===== src/rtl/reg_pkg.sv =====
// Operation encodings for the universal register, shared with any controller
// that drives its mode input.
package reg_pkg;

    typedef enum logic [2:0] {
        MODE_HOLD = 3'b000,
        MODE_LOAD = 3'b001,
        MODE_SHL  = 3'b010,
        MODE_SHR  = 3'b011,
        MODE_ROL  = 3'b100,
        MODE_ROR  = 3'b101,
        MODE_INC  = 3'b110,
        MODE_DEC  = 3'b111
    } mode_e;

endpackage


===== src/rtl/univ_register.sv =====
// N-bit universal register: hold, load, shift, rotate, increment and decrement,
// with a registered carry/shift-out bit and a combinational zero flag.
module univ_register
    import reg_pkg::*;
#(
    parameter int N = 8
) (
    input  logic         clk,
    input  logic         clr,
    input  logic [2:0]   mode,
    input  logic [N-1:0] d,
    input  logic         sin_r,
    input  logic         sin_l,
    output logic [N-1:0] q,
    output logic         co,
    output logic         zero
);

    localparam logic [N:0] ONE = {{N{1'b0}}, 1'b1};

    logic [N-1:0] q_nxt;
    logic         co_nxt;
    logic [N:0]   sum;
    logic [N:0]   diff;

    // Arithmetic is done one bit wider so bit N carries the wrap (INC) or
    // the borrow (DEC) directly.
    assign sum  = {1'b0, q} + ONE;
    assign diff = {1'b0, q} - ONE;

    always_comb begin
        q_nxt  = q;
        co_nxt = co;
        case (mode)
            MODE_HOLD: begin
                q_nxt  = q;
                co_nxt = co;
            end
            MODE_LOAD: begin
                q_nxt  = d;
                co_nxt = 1'b0;
            end
            MODE_SHL: begin
                q_nxt  = {q[N-2:0], sin_r};
                co_nxt = q[N-1];
            end
            MODE_SHR: begin
                q_nxt  = {sin_l, q[N-1:1]};
                co_nxt = q[0];
            end
            MODE_ROL: begin
                q_nxt  = {q[N-2:0], q[N-1]};
                co_nxt = q[N-1];
            end
            MODE_ROR: begin
                q_nxt  = {q[0], q[N-1:1]};
                co_nxt = q[0];
            end
            MODE_INC: begin
                q_nxt  = sum[N-1:0];
                co_nxt = sum[N];
            end
            MODE_DEC: begin
                q_nxt  = diff[N-1:0];
                co_nxt = diff[N];
            end
            default: begin
                q_nxt  = q;
                co_nxt = co;
            end
        endcase
    end

    always_ff @(posedge clk) begin
        if (clr) begin
            q  <= '0;
            co <= 1'b0;
        end else begin
            q  <= q_nxt;
            co <= co_nxt;
        end
    end

    assign zero = (q == '0);

endmodule

===== config.mk =====
export PLATFORM = asap7
export DESIGN_NAME = univ_register
export DESIGN_NICKNAME = d
export VERILOG_FILES = /design/src/rtl/reg_pkg.sv /design/src/rtl/univ_register.sv
export SDC_FILE = /design/constraint.sdc
export NUM_CORES = 1
export LEC_CHECK = 0
export ABC_AREA = 0
export BUFFER_PORTS_ARGS = -buffer_cell BUFx2_ASAP7_75t_R
export CAP_MARGIN = 0
export CORE_MARGIN = 1
export CORE_UTILIZATION = 50
export CORNER = WC
export DETAILED_ROUTE_END_ITERATION = 10
export PLACE_DENSITY_LB_ADDON = 0.12
export SLEW_MARGIN = 20
export SYNTH_ARGS = -nofsm -noshare
export SYNTH_HDL_FRONTEND = slang
export SYNTH_SLANG_ARGS = --single-unit

===== constraint.sdc =====
# times in ps, capacitances in fF
create_clock -name clk -period 400 [get_ports clk]
set_clock_uncertainty 20 [all_clocks]
set_input_delay 100 -clock clk [delete_from_list [all_inputs] [get_ports clk]]
set_output_delay 100 -clock clk [all_outputs]
set_load 2 [all_outputs]

Word level (Yosys, flattened, before mapping)
Index checks and enable logic that the tools add are counted.
{"block": "word_totals", "in_bits": 15, "out_inout_bits": 10, "reg_bits": 9}
{"block": "op_classes", "mux": 2, "eq_ne": 7, "addsub": 2, "n_reduce_logical": 4}
{"cell": "$pmux 8 s7", "count": 1}
{"cell": "$eq 3x3->1 const B", "count": 4}
{"cell": "$add 8x1->9 const B", "count": 1}
{"cell": "$sub 8x1->9 const B", "count": 1}
{"cell": "$logic_not 8->1", "count": 1}
{"cell": "$eq 3x2->1 const B", "count": 2}
{"cell": "$pmux 1 s5", "count": 1}
{"cell": "$reduce_or 2->1", "count": 2}
{"cell": "$eq 3x1->1 const B", "count": 1}
{"cell": "$logic_not 3->1", "count": 1}

Logic depth before layout (Yosys ltp)
Gate-level depths: netlist (run 1).
{"block": "logic_depth", "word_depth": 3, "depth_mapped": 8, "depth_no_buf": 5}

Worst setup path after synthesis (run 1)
No wires, ideal clock.
{"block": "synth_timing", "kind": "in2reg", "from": "input mode[2]", "to": "register q[3]", "slack_ps": -10.5, "setup_time_ps": 7.9, "path_buffers": 3, "t_required_ps": 372.1, "arrival_time_ps": 382.6, "path_stages": 8, "path_cell_list": "BUFx6f OR2x6 BUFx12f AO21x1 AO32x1 AO21x1 OA211x2 BUFx6f"}
{"block": "synth_via", "elab_chain_len": 2, "word_cells_on_any_way": 9, "classes_between": "eq/ne (7); mux (1); reduce/logical (1)"}
{"item": "from (decl)", "line_no": "univ_register.sv:10", "source": "input logic [2:0] mode,"}
{"item": "$eq 3x1->1 (tied with other cells)", "line_no": "univ_register.sv:34", "source": "case (mode)"}
{"item": "$pmux 8 s7", "line_no": "univ_register.sv:34"}
{"item": "to (signal assigned)", "line_no": "univ_register.sv:79", "source": "q <= q_nxt;"}
{"item": "to (decl)", "line_no": "univ_register.sv:14", "source": "output logic [N-1:0] q,"}
Parallel ways exist; a longest one is shown, timed or not.
A chain may end at the register's enable or synchronous reset.

Worst setup path after layout (run 1)
{"block": "layout_timing", "from": "register q[0]", "to": "output zero"}
{"block": "layout_via", "elab_chain_len": 1}
{"item": "$logic_not 8->1", "line_no": "univ_register.sv:84", "source": "assign zero = (q == '0);"}
{"item": "to (decl)", "line_no": "univ_register.sv:16", "source": "output logic zero"}
Every way passes these cells.

==> results of run 1 <==
-- what timing repair did --
| item | 4_1_cts | 5_1_grt |
|---|---|---|
| endpoints found under the setup margin | 3 | 14 |
| hold buffers | 0 | 0 |
| resized for setup | 12 | 7 |
| setup buffers | 7 | 4 |
| pin swaps | 3 | 4 |
-- power groups by stage --
stage	combinational (mW)	clock, mW	sequential, mW
2_1_floorplan	0.0380	0	0.0261
3_3_place_gp	0.0445	0	0.0271
3_5_place_dp	0.0449	0	0.0272
4_1_cts	0.0498	0.0154	0.0261
5_1_grt	0.0541	0.0165	0.0260
6_report	0.0519	0.0155	0.0258
-- layout by cell type, fill, tap and decap left out, drive strengths merged, types with 7 or more instances in the layout --
cell and n:
DFFHQN 9, OA211 7, AO21 18, OR3 10, NAND2 9, BUF 68
AND3 7, INV 19
-- routing by layer --
metal	vias up	track usage [%]
M7	-	0
M6	0	0
M5	0	1.93
M4	11	2.66
M3	99	17.7
M2	776	17.7
M1	605	-
-- worst max-delay path: stages, from the launching register on --
cell and delay, ps:
DFFHQNx1 89, AND5x2 66, AND3x2 46, AND2x4 30, BUFx6f 22
-- sequential cells by signal, summed over array words and instances (netlist names) --
register,flops
co,1
q,8
-- worst max-delay path by stage --
stage,from,end,slack [ps],cells past startpoint
final,q[0]$_SDFFE_PP0N_,zero,-31,4
after global placement,mode[0],q[1]$_SDFFE_PP0N_,-13,6
after global routing,q[0]$_SDFFE_PP0N_,zero,-41,4
after detailed placement,mode[0],q[1]$_SDFFE_PP0N_,-16,6
after floorplan,mode[1],q[3]$_SDFFE_PP0N_,-7,8
after CTS,q[2]$_SDFFE_PP0N_,zero,-31,4
-- cells by family (layout without fill, tap and decap cells) --
logic type	after synthesis	count (layout)	synth area share, %
XOR/XNOR	5	5	4.96
AO/OA/AOI/OAI	50	50	35.0
buffers and inverters	34	87	18.4
flip-flops	9	9	15.9
AND/OR/NAND/NOR	44	44	25.7
-- area by class of cell --
type,instances,area share (%)
repair buffers,64,24.6
multi-input cells,99,51.8
well taps,40,5.46
flip-flops and latches,9,12.3
clock buffers,4,1.37
inverters,19,4.51
==> flow_metrics.py, run 1 <==
metrics = {
    "outcome": {
        "outcome": "complete, but fails checks",
        "failed_checks": "negative setup slack",
    },
    "setup_path": {
        "rrSetupSlack_ps": -27,
        "reg2reg_to": "q[3]$_SDFFE_PP0N_",
        "worstSetupPathType": "reg2out",
        "crit_fanout": 2,
        "required_ps": 280,
        "cp-end-kind": "output port",
        "startpoint_type": "flip-flop",
        "r2r_start": "q[2]$_SDFFE_PP0N_",
        "reg2reg_depth": 7,
        "arrival_ps": 311,
    },
    "final_layout": {
        "n_antenna_cell": 0,
        "regArea_sq_um": 2.62,
        "layout.nets": 211,
        "fin_util_pct": 69.8,
        "design_area_sq_um": 21.4,
        "area_growth_syn_to_layout_pct": 29.6,
        "fin_cells": 235,
        "fillers": 184,
        "drive_gt1_share_pct": 53.3,
        "multi_input_area_sq_um": 11.1,
    },
    "detailed_routing": {
        "drtIter0Drc": 22,
        "wl_m4_um": 39,
        "remaining_drc_errors": 0,
        "drtPass1Iterations": 2,
        "highest_layer": "M5",
        "wl_per_cell_um": 1.62,
        "vias_per_cell": 6.34,
        "vias": 1491,
        "postRouteAntennaNets": 0,
        "routed_wl_um": 380,
        "m3_wirelength_um": 195,
        "wl_m2_um": 136,
    },
    "clock_tree": {
        "cts-root-buf": "BUFx2",
        "clkTransAtPathRegs_ps": 29,
        "cts_buffer_depth": 2,
        "clock_latency_ps": 57,
        "h-tree-depth": 1,
        "cts_tree": "done",
        "clkSinkCount": 9,
        "cts_buffers": 3,
    },
    "timing": {
        "whs_ps": 51.6,
        "fin_crit_sh_pct": 108,
        "hold_violations": 0,
        "tightest_slew_ps": 94.3,
        "drv_slew": 0,
        "setup_violations": 9,
        "rsz0062_at_grt": "true",
        "fin_tns_setup_ps": -149,
        "setup_slack_ps": -31.5,
        "slew_headroom_pct": 70.5,
        "finalCriticalPeriod_ps": 431,
        "fmax_mhz": 2320,
    },
    "power": {
        "p_sw_share_pct": 35.3,
        "internal_power_uw": 60.1,
        "switching_power_uw": 33.0,
        "p_comb_share_pct": 55.7,
        "clock_power_share_pct": 16.6,
        "p_per_area_nw_per_um2": 4370,
        "peakVddDrop_mv": 3.57,
        "p_leak_nw": 261,
        "seq_power_share_pct": 27.7,
        "p_total_uw": 93.3,
    },
    "logic_synthesis": {
        "yosysUniqueCellTypes": 36,
        "syn_inst": 142,
        "synthTopCellsByCount": "AO21x1 (18), INVx1 (14), OR3x1 (10), DFFHQNx1 (9), NAND2x1 (9)",
        "avgSynthCellArea_sq_um": 0.116,
        "syn_nets": 157,
        "synthFlopType": "DFFHQNx1",
        "synthTopCellsByArea": "DFFHQNx1 (16%), AO21x1 (9.6%), BUFx6f (7.1%)",
        "ys_async_sr_fraction_pct": 0,
        "yosysMostFrequentCell": "AO21x1",
        "synth.largest_area_cell": "DFFHQNx1",
        "synth_seq_area_share_pct": 15.9,
        "synth_seq_cells": 9,
        "synth_top_area_share_pct": 15.9,
        "syn-cell-area_sq_um": 16.5,
        "yosys_warnings": 1,
    },
    "place": {
        "gp_congestion": 0.479,
        "placed_cells_incl_taps": 221,
        "io_buffers": 24,
        "place_area_sq_um": 19.8,
        "hpwl_um": 307,
        "place_ws_ps": -16.3,
    },
    "flow_run": {
        "drv_cap": 0,
    },
    "min_path": {
        "min_path_type": "in2reg",
        "hold_depth": 2,
        "hp-start": "clr",
        "worstHoldEndpoint": "q[5]$_SDFFE_PP0N_",
    },
    "global_route": {
        "grt_max_degree": 13,
        "track_usage_pct": 8.30,
        "gr-total-overflow": 0,
        "grt_pass1_vias": 1474,
        "grt_first_pass_wirelength_um": 642,
    },
    "floorplanning": {
        "row_count": 20,
        "die-width_um": 7.74,
        "die_area_sq_um": 59.9,
        "start_util_pct": 53.8,
        "design.core.area_sq_um": 30.6,
        "die_h_um": 7.74,
        "io_pins": 25,
    },
}
Note: power is estimated with default switching activity, not from simulation.
==> run 2, diff against run 1 <==
--- a/config.mk
+++ b/config.mk
@@ -5,12 +5,13 @@
 export SDC_FILE = /design/constraint.sdc
 export NUM_CORES = 1
 export LEC_CHECK = 0
-export ABC_AREA = 0
+export ABC_AREA = 1
 export BUFFER_PORTS_ARGS = -buffer_cell BUFx2_ASAP7_75t_R
 export CAP_MARGIN = 0
 export CORE_MARGIN = 1
-export CORE_UTILIZATION = 50
+export CORE_UTILIZATION = 52
 export CORNER = WC
+export CTS_BUF_LIST = BUFx4_ASAP7_75t_R
 export DETAILED_ROUTE_END_ITERATION = 10
 export PLACE_DENSITY_LB_ADDON = 0.12
 export SLEW_MARGIN = 20
==> flow_metrics.py, run 2 <==
metrics = {
    "outcome": {
        "outcome": "complete, but fails checks",
        "failed_checks": "negative setup slack",
    },
    "timing": {
        "slew_headroom_pct": 72.2,
        "fin_tns_setup_ps": -66.5,
        "tightest_slew_ps": 88.9,
        "drv_slew": 0,
        "hold_violations": 0,
        "fin_crit_sh_pct": 111,
        "setup_slack_ps": -44.0,
        "rsz0062_at_grt": "true",
        "setup_violations": 4,
        "fmax_mhz": 2250,
        "finalCriticalPeriod_ps": 444,
    },
    "logic_synthesis": {
        "synthTopCellsByArea": "DFFHQNx1 (15%), AOI21x1 (13%), NAND2x1 (6.5%)",
        "synth_seq_cells": 9,
        "yosys_warnings": 1,
        "yosysUniqueCellTypes": 35,
        "synth_seq_area_share_pct": 14.9,
        "synth_comb_area_leader": "simple AND/OR/NAND/NOR gates",
        "ys_async_sr_fraction_pct": 0,
        "avgSynthCellArea_sq_um": 0.121,
        "syn_nets": 160,
        "synthFlopType": "DFFHQNx1",
        "synth.largest_area_cell": "DFFHQNx1",
        "synthTopCellsByCount": "AOI21x1 (20), NAND2x1 (13), AO21x1 (12), INVx1 (12), NOR2x1 (10)",
        "synth_top_area_share_pct": 14.9,
        "synth_compound_area_share_pct": 31.8,
        "synth_adder_area_share_pct": 0,
        "yosysMostFrequentCell": "AOI21x1",
        "syn_inst": 145,
        "syn-cell-area_sq_um": 17.6,
        "synth_xor_area_share_pct": 4.56,
        "synthSimpleGateAreaFrac_pct": 37.0,
    },
    "power": {
        "peakVddDrop_mv": 3.42,
        "p_per_area_nw_per_um2": 4360,
        "p_leak_nw": 273,
    },
    "clock_tree": {
        "clkTransAtPathRegs_ps": 27,
        "cts_buffers": 3,
        "cts_tree": "done",
        "clkSinkCount": 9,
        "cts_buffer_depth": 2,
        "clock_latency_ps": 70,
        "h-tree-depth": 1,
        "hold_buffers": 0,
        "cts-root-buf": "BUFx4",
    },
    "detailed_routing": {
        "drtPass1Iterations": 5,
        "drtIter0Drc": 26,
        "routed_wl_um": 373,
        "postRouteAntennaNets": 0,
        "remaining_drc_errors": 0,
        "wl_per_cell_um": 1.57,
        "vias": 1403,
        "vias_per_cell": 5.89,
    },
    "place": {
        "place_area_sq_um": 21.1,
        "hpwl_um": 305,
        "io_buffers": 24,
        "gp_congestion": 0.467,
    },
    "floorplanning": {
        "die_h_um": 7.82,
        "start_util_pct": 53.7,
        "die-width_um": 7.82,
        "design.core.area_sq_um": 32.8,
        "die_area_sq_um": 61.1,
        "io_pins": 25,
        "row_count": 21,
    },
    "setup_path": {
        "worstSetupPathType": "reg2out",
        "critical_path.max_stage_delay_ps": 98,
        "crit_chain": "NAND2x2 -> NOR3x2 -> NAND3x2 -> NOR2x2 -> BUFx6f",
        "startpoint_type": "flip-flop",
        "required_ps": 280,
        "cp-end-kind": "output port",
        "crit_slowest_cell": "DFFHQNx1",
        "arrival_ps": 324,
        "crit_fanout": 3,
    },
    "min_path": {
        "min_path_type": "in2reg",
    },
    "final_layout": {
        "fillers": 203,
        "regArea_sq_um": 2.64,
        "largest-register": "q",
        "area_growth_syn_to_layout_pct": 28.6,
        "drive_gt1_share_pct": 50.0,
        "n_antenna_cell": 0,
        "layout.nets": 212,
        "final_cell_mix": "BUFx2 (45), AOI21x1 (20), NAND2x1 (13)",
        "multi_input_area_sq_um": 12.9,
        "top_regs": "q (8), co (1)",
        "largest_reg_flops": 8,
        "design_area_sq_um": 22.6,
        "final_common_cell": "BUFx2",
    },
    "flow_run": {
        "drv_cap": 0,
    },
    "global_route": {
        "gr-total-overflow": 0,
        "grt_first_pass_wirelength_um": 603,
        "grt_pass1_vias": 1406,
        "track_usage_pct": 7.91,
        "grt_max_degree": 10,
    },
}
==> run 2: cell count changes after synthesis, sizes merged, moves of 3 or more <==
| cell | change |
|---|---|
| AO21 | -6 |
| AO32 | -4 |
| AOI21 | +16 |
| BUF | -8 |
| NAND2 | +9 |
| NAND3 | +7 |
| NOR2 | +10 |
| OA211 | -6 |
| OA22 | -3 |
| OR3 | -9 |
| XNOR2 | -5 |
| XOR2 | +5 |
==> run 2: worst paths after layout <==
path	slack, ps	end	cells past startpoint	from
worst max-delay path	-44	zero	5	q[2]$_SDFFE_PP0N_
worst max register to register	-2	q[6]$_SDFFE_PP0N_	10	q[0]$_SDFFE_PP0N_
worst min-delay path	51	q[3]$_SDFFE_PP0N_	2	clr
worst min register to register	79	co$_SDFFE_PP0N_	2	co$_SDFFE_PP0N_
==> run 2: worst max-delay path: cells and delay by family (launching register included) <==
family / cells / cell delay [ps]
buffers and inverters: 1 / 29
and+or+nand+nor: 4 / 125
DFF: 1 / 98
==> run 2: kinds of logic (layout without fill, tap and decap cells) <==
| logic type | after synthesis | in the layout |
|---|---|---|
| compound gates | 49 | 49 |
| buf+inv | 28 | 79 |
| simple gates | 54 | 54 |
| flops | 9 | 9 |
| xor+xnor | 5 | 5 |
==> run 2: power breakdown <==
group / switching (mW) / total (mW) / internal (mW)
sequential: 0.00232 / 0.0263 / 0.0240
clock: 0.00879 / 0.0198 / 0.0110
combinational: 0.0281 / 0.0526 / 0.0243
==> run 2: repair_timing <==
action                     4_1_cts  5_1_grt
setup endpoints to repair        7        8
hold endpoints to repair         0        0
pin swaps                        5        5
gates resized for setup          5       14
setup buffers                    4        6
==> run 2: area by class of cell <==
type | count | area share, %
repair buffers | 54 | 18.7
inverters | 21 | 5.54
multi-input cells | 108 | 57.0
well taps | 42 | 5.41
clock inverters | 1 | 0.258
flip-flops and latches | 9 | 11.7
clock buffers | 3 | 1.35
==> run 2: layer usage <==
| metal | track usage, % | share of wire [%] | wire length [um] | vias up |
|---|---|---|---|---|
| M1 | - | - | - | 581 |
| M2 | 17.8 | 38 | 140 | 736 |
| M3 | 16.0 | 51 | 190 | 66 |
| M4 | 2.36 | 7.2 | 27 | 20 |
| M5 | 2.45 | 4.0 | 15 | 0 |
| M6 | 0 | 0 | 0 | 0 |
| M7 | 0 | 0 | 0 | - |
==> run 2: metrics by stage <==
step / power (mW) / utilization [%] / setup slack, ps / hold slack, ps / cells
after floorplan: 0.0640 / - / 20.7 / 75.2 / 145
after global placement: 0.0730 / 64.5 / 1.79 / 76.9 / 224
after detailed placement: 0.0735 / 64.5 / -1.39 / 79.2 / 224
after CTS: 0.0961 / 66.9 / -54.5 / 49.6 / 232
after global routing: 0.102 / 69.1 / -56.7 / 52.0 / 238
final: 0.0988 / 69.1 / -44.0 / 50.6 / 238
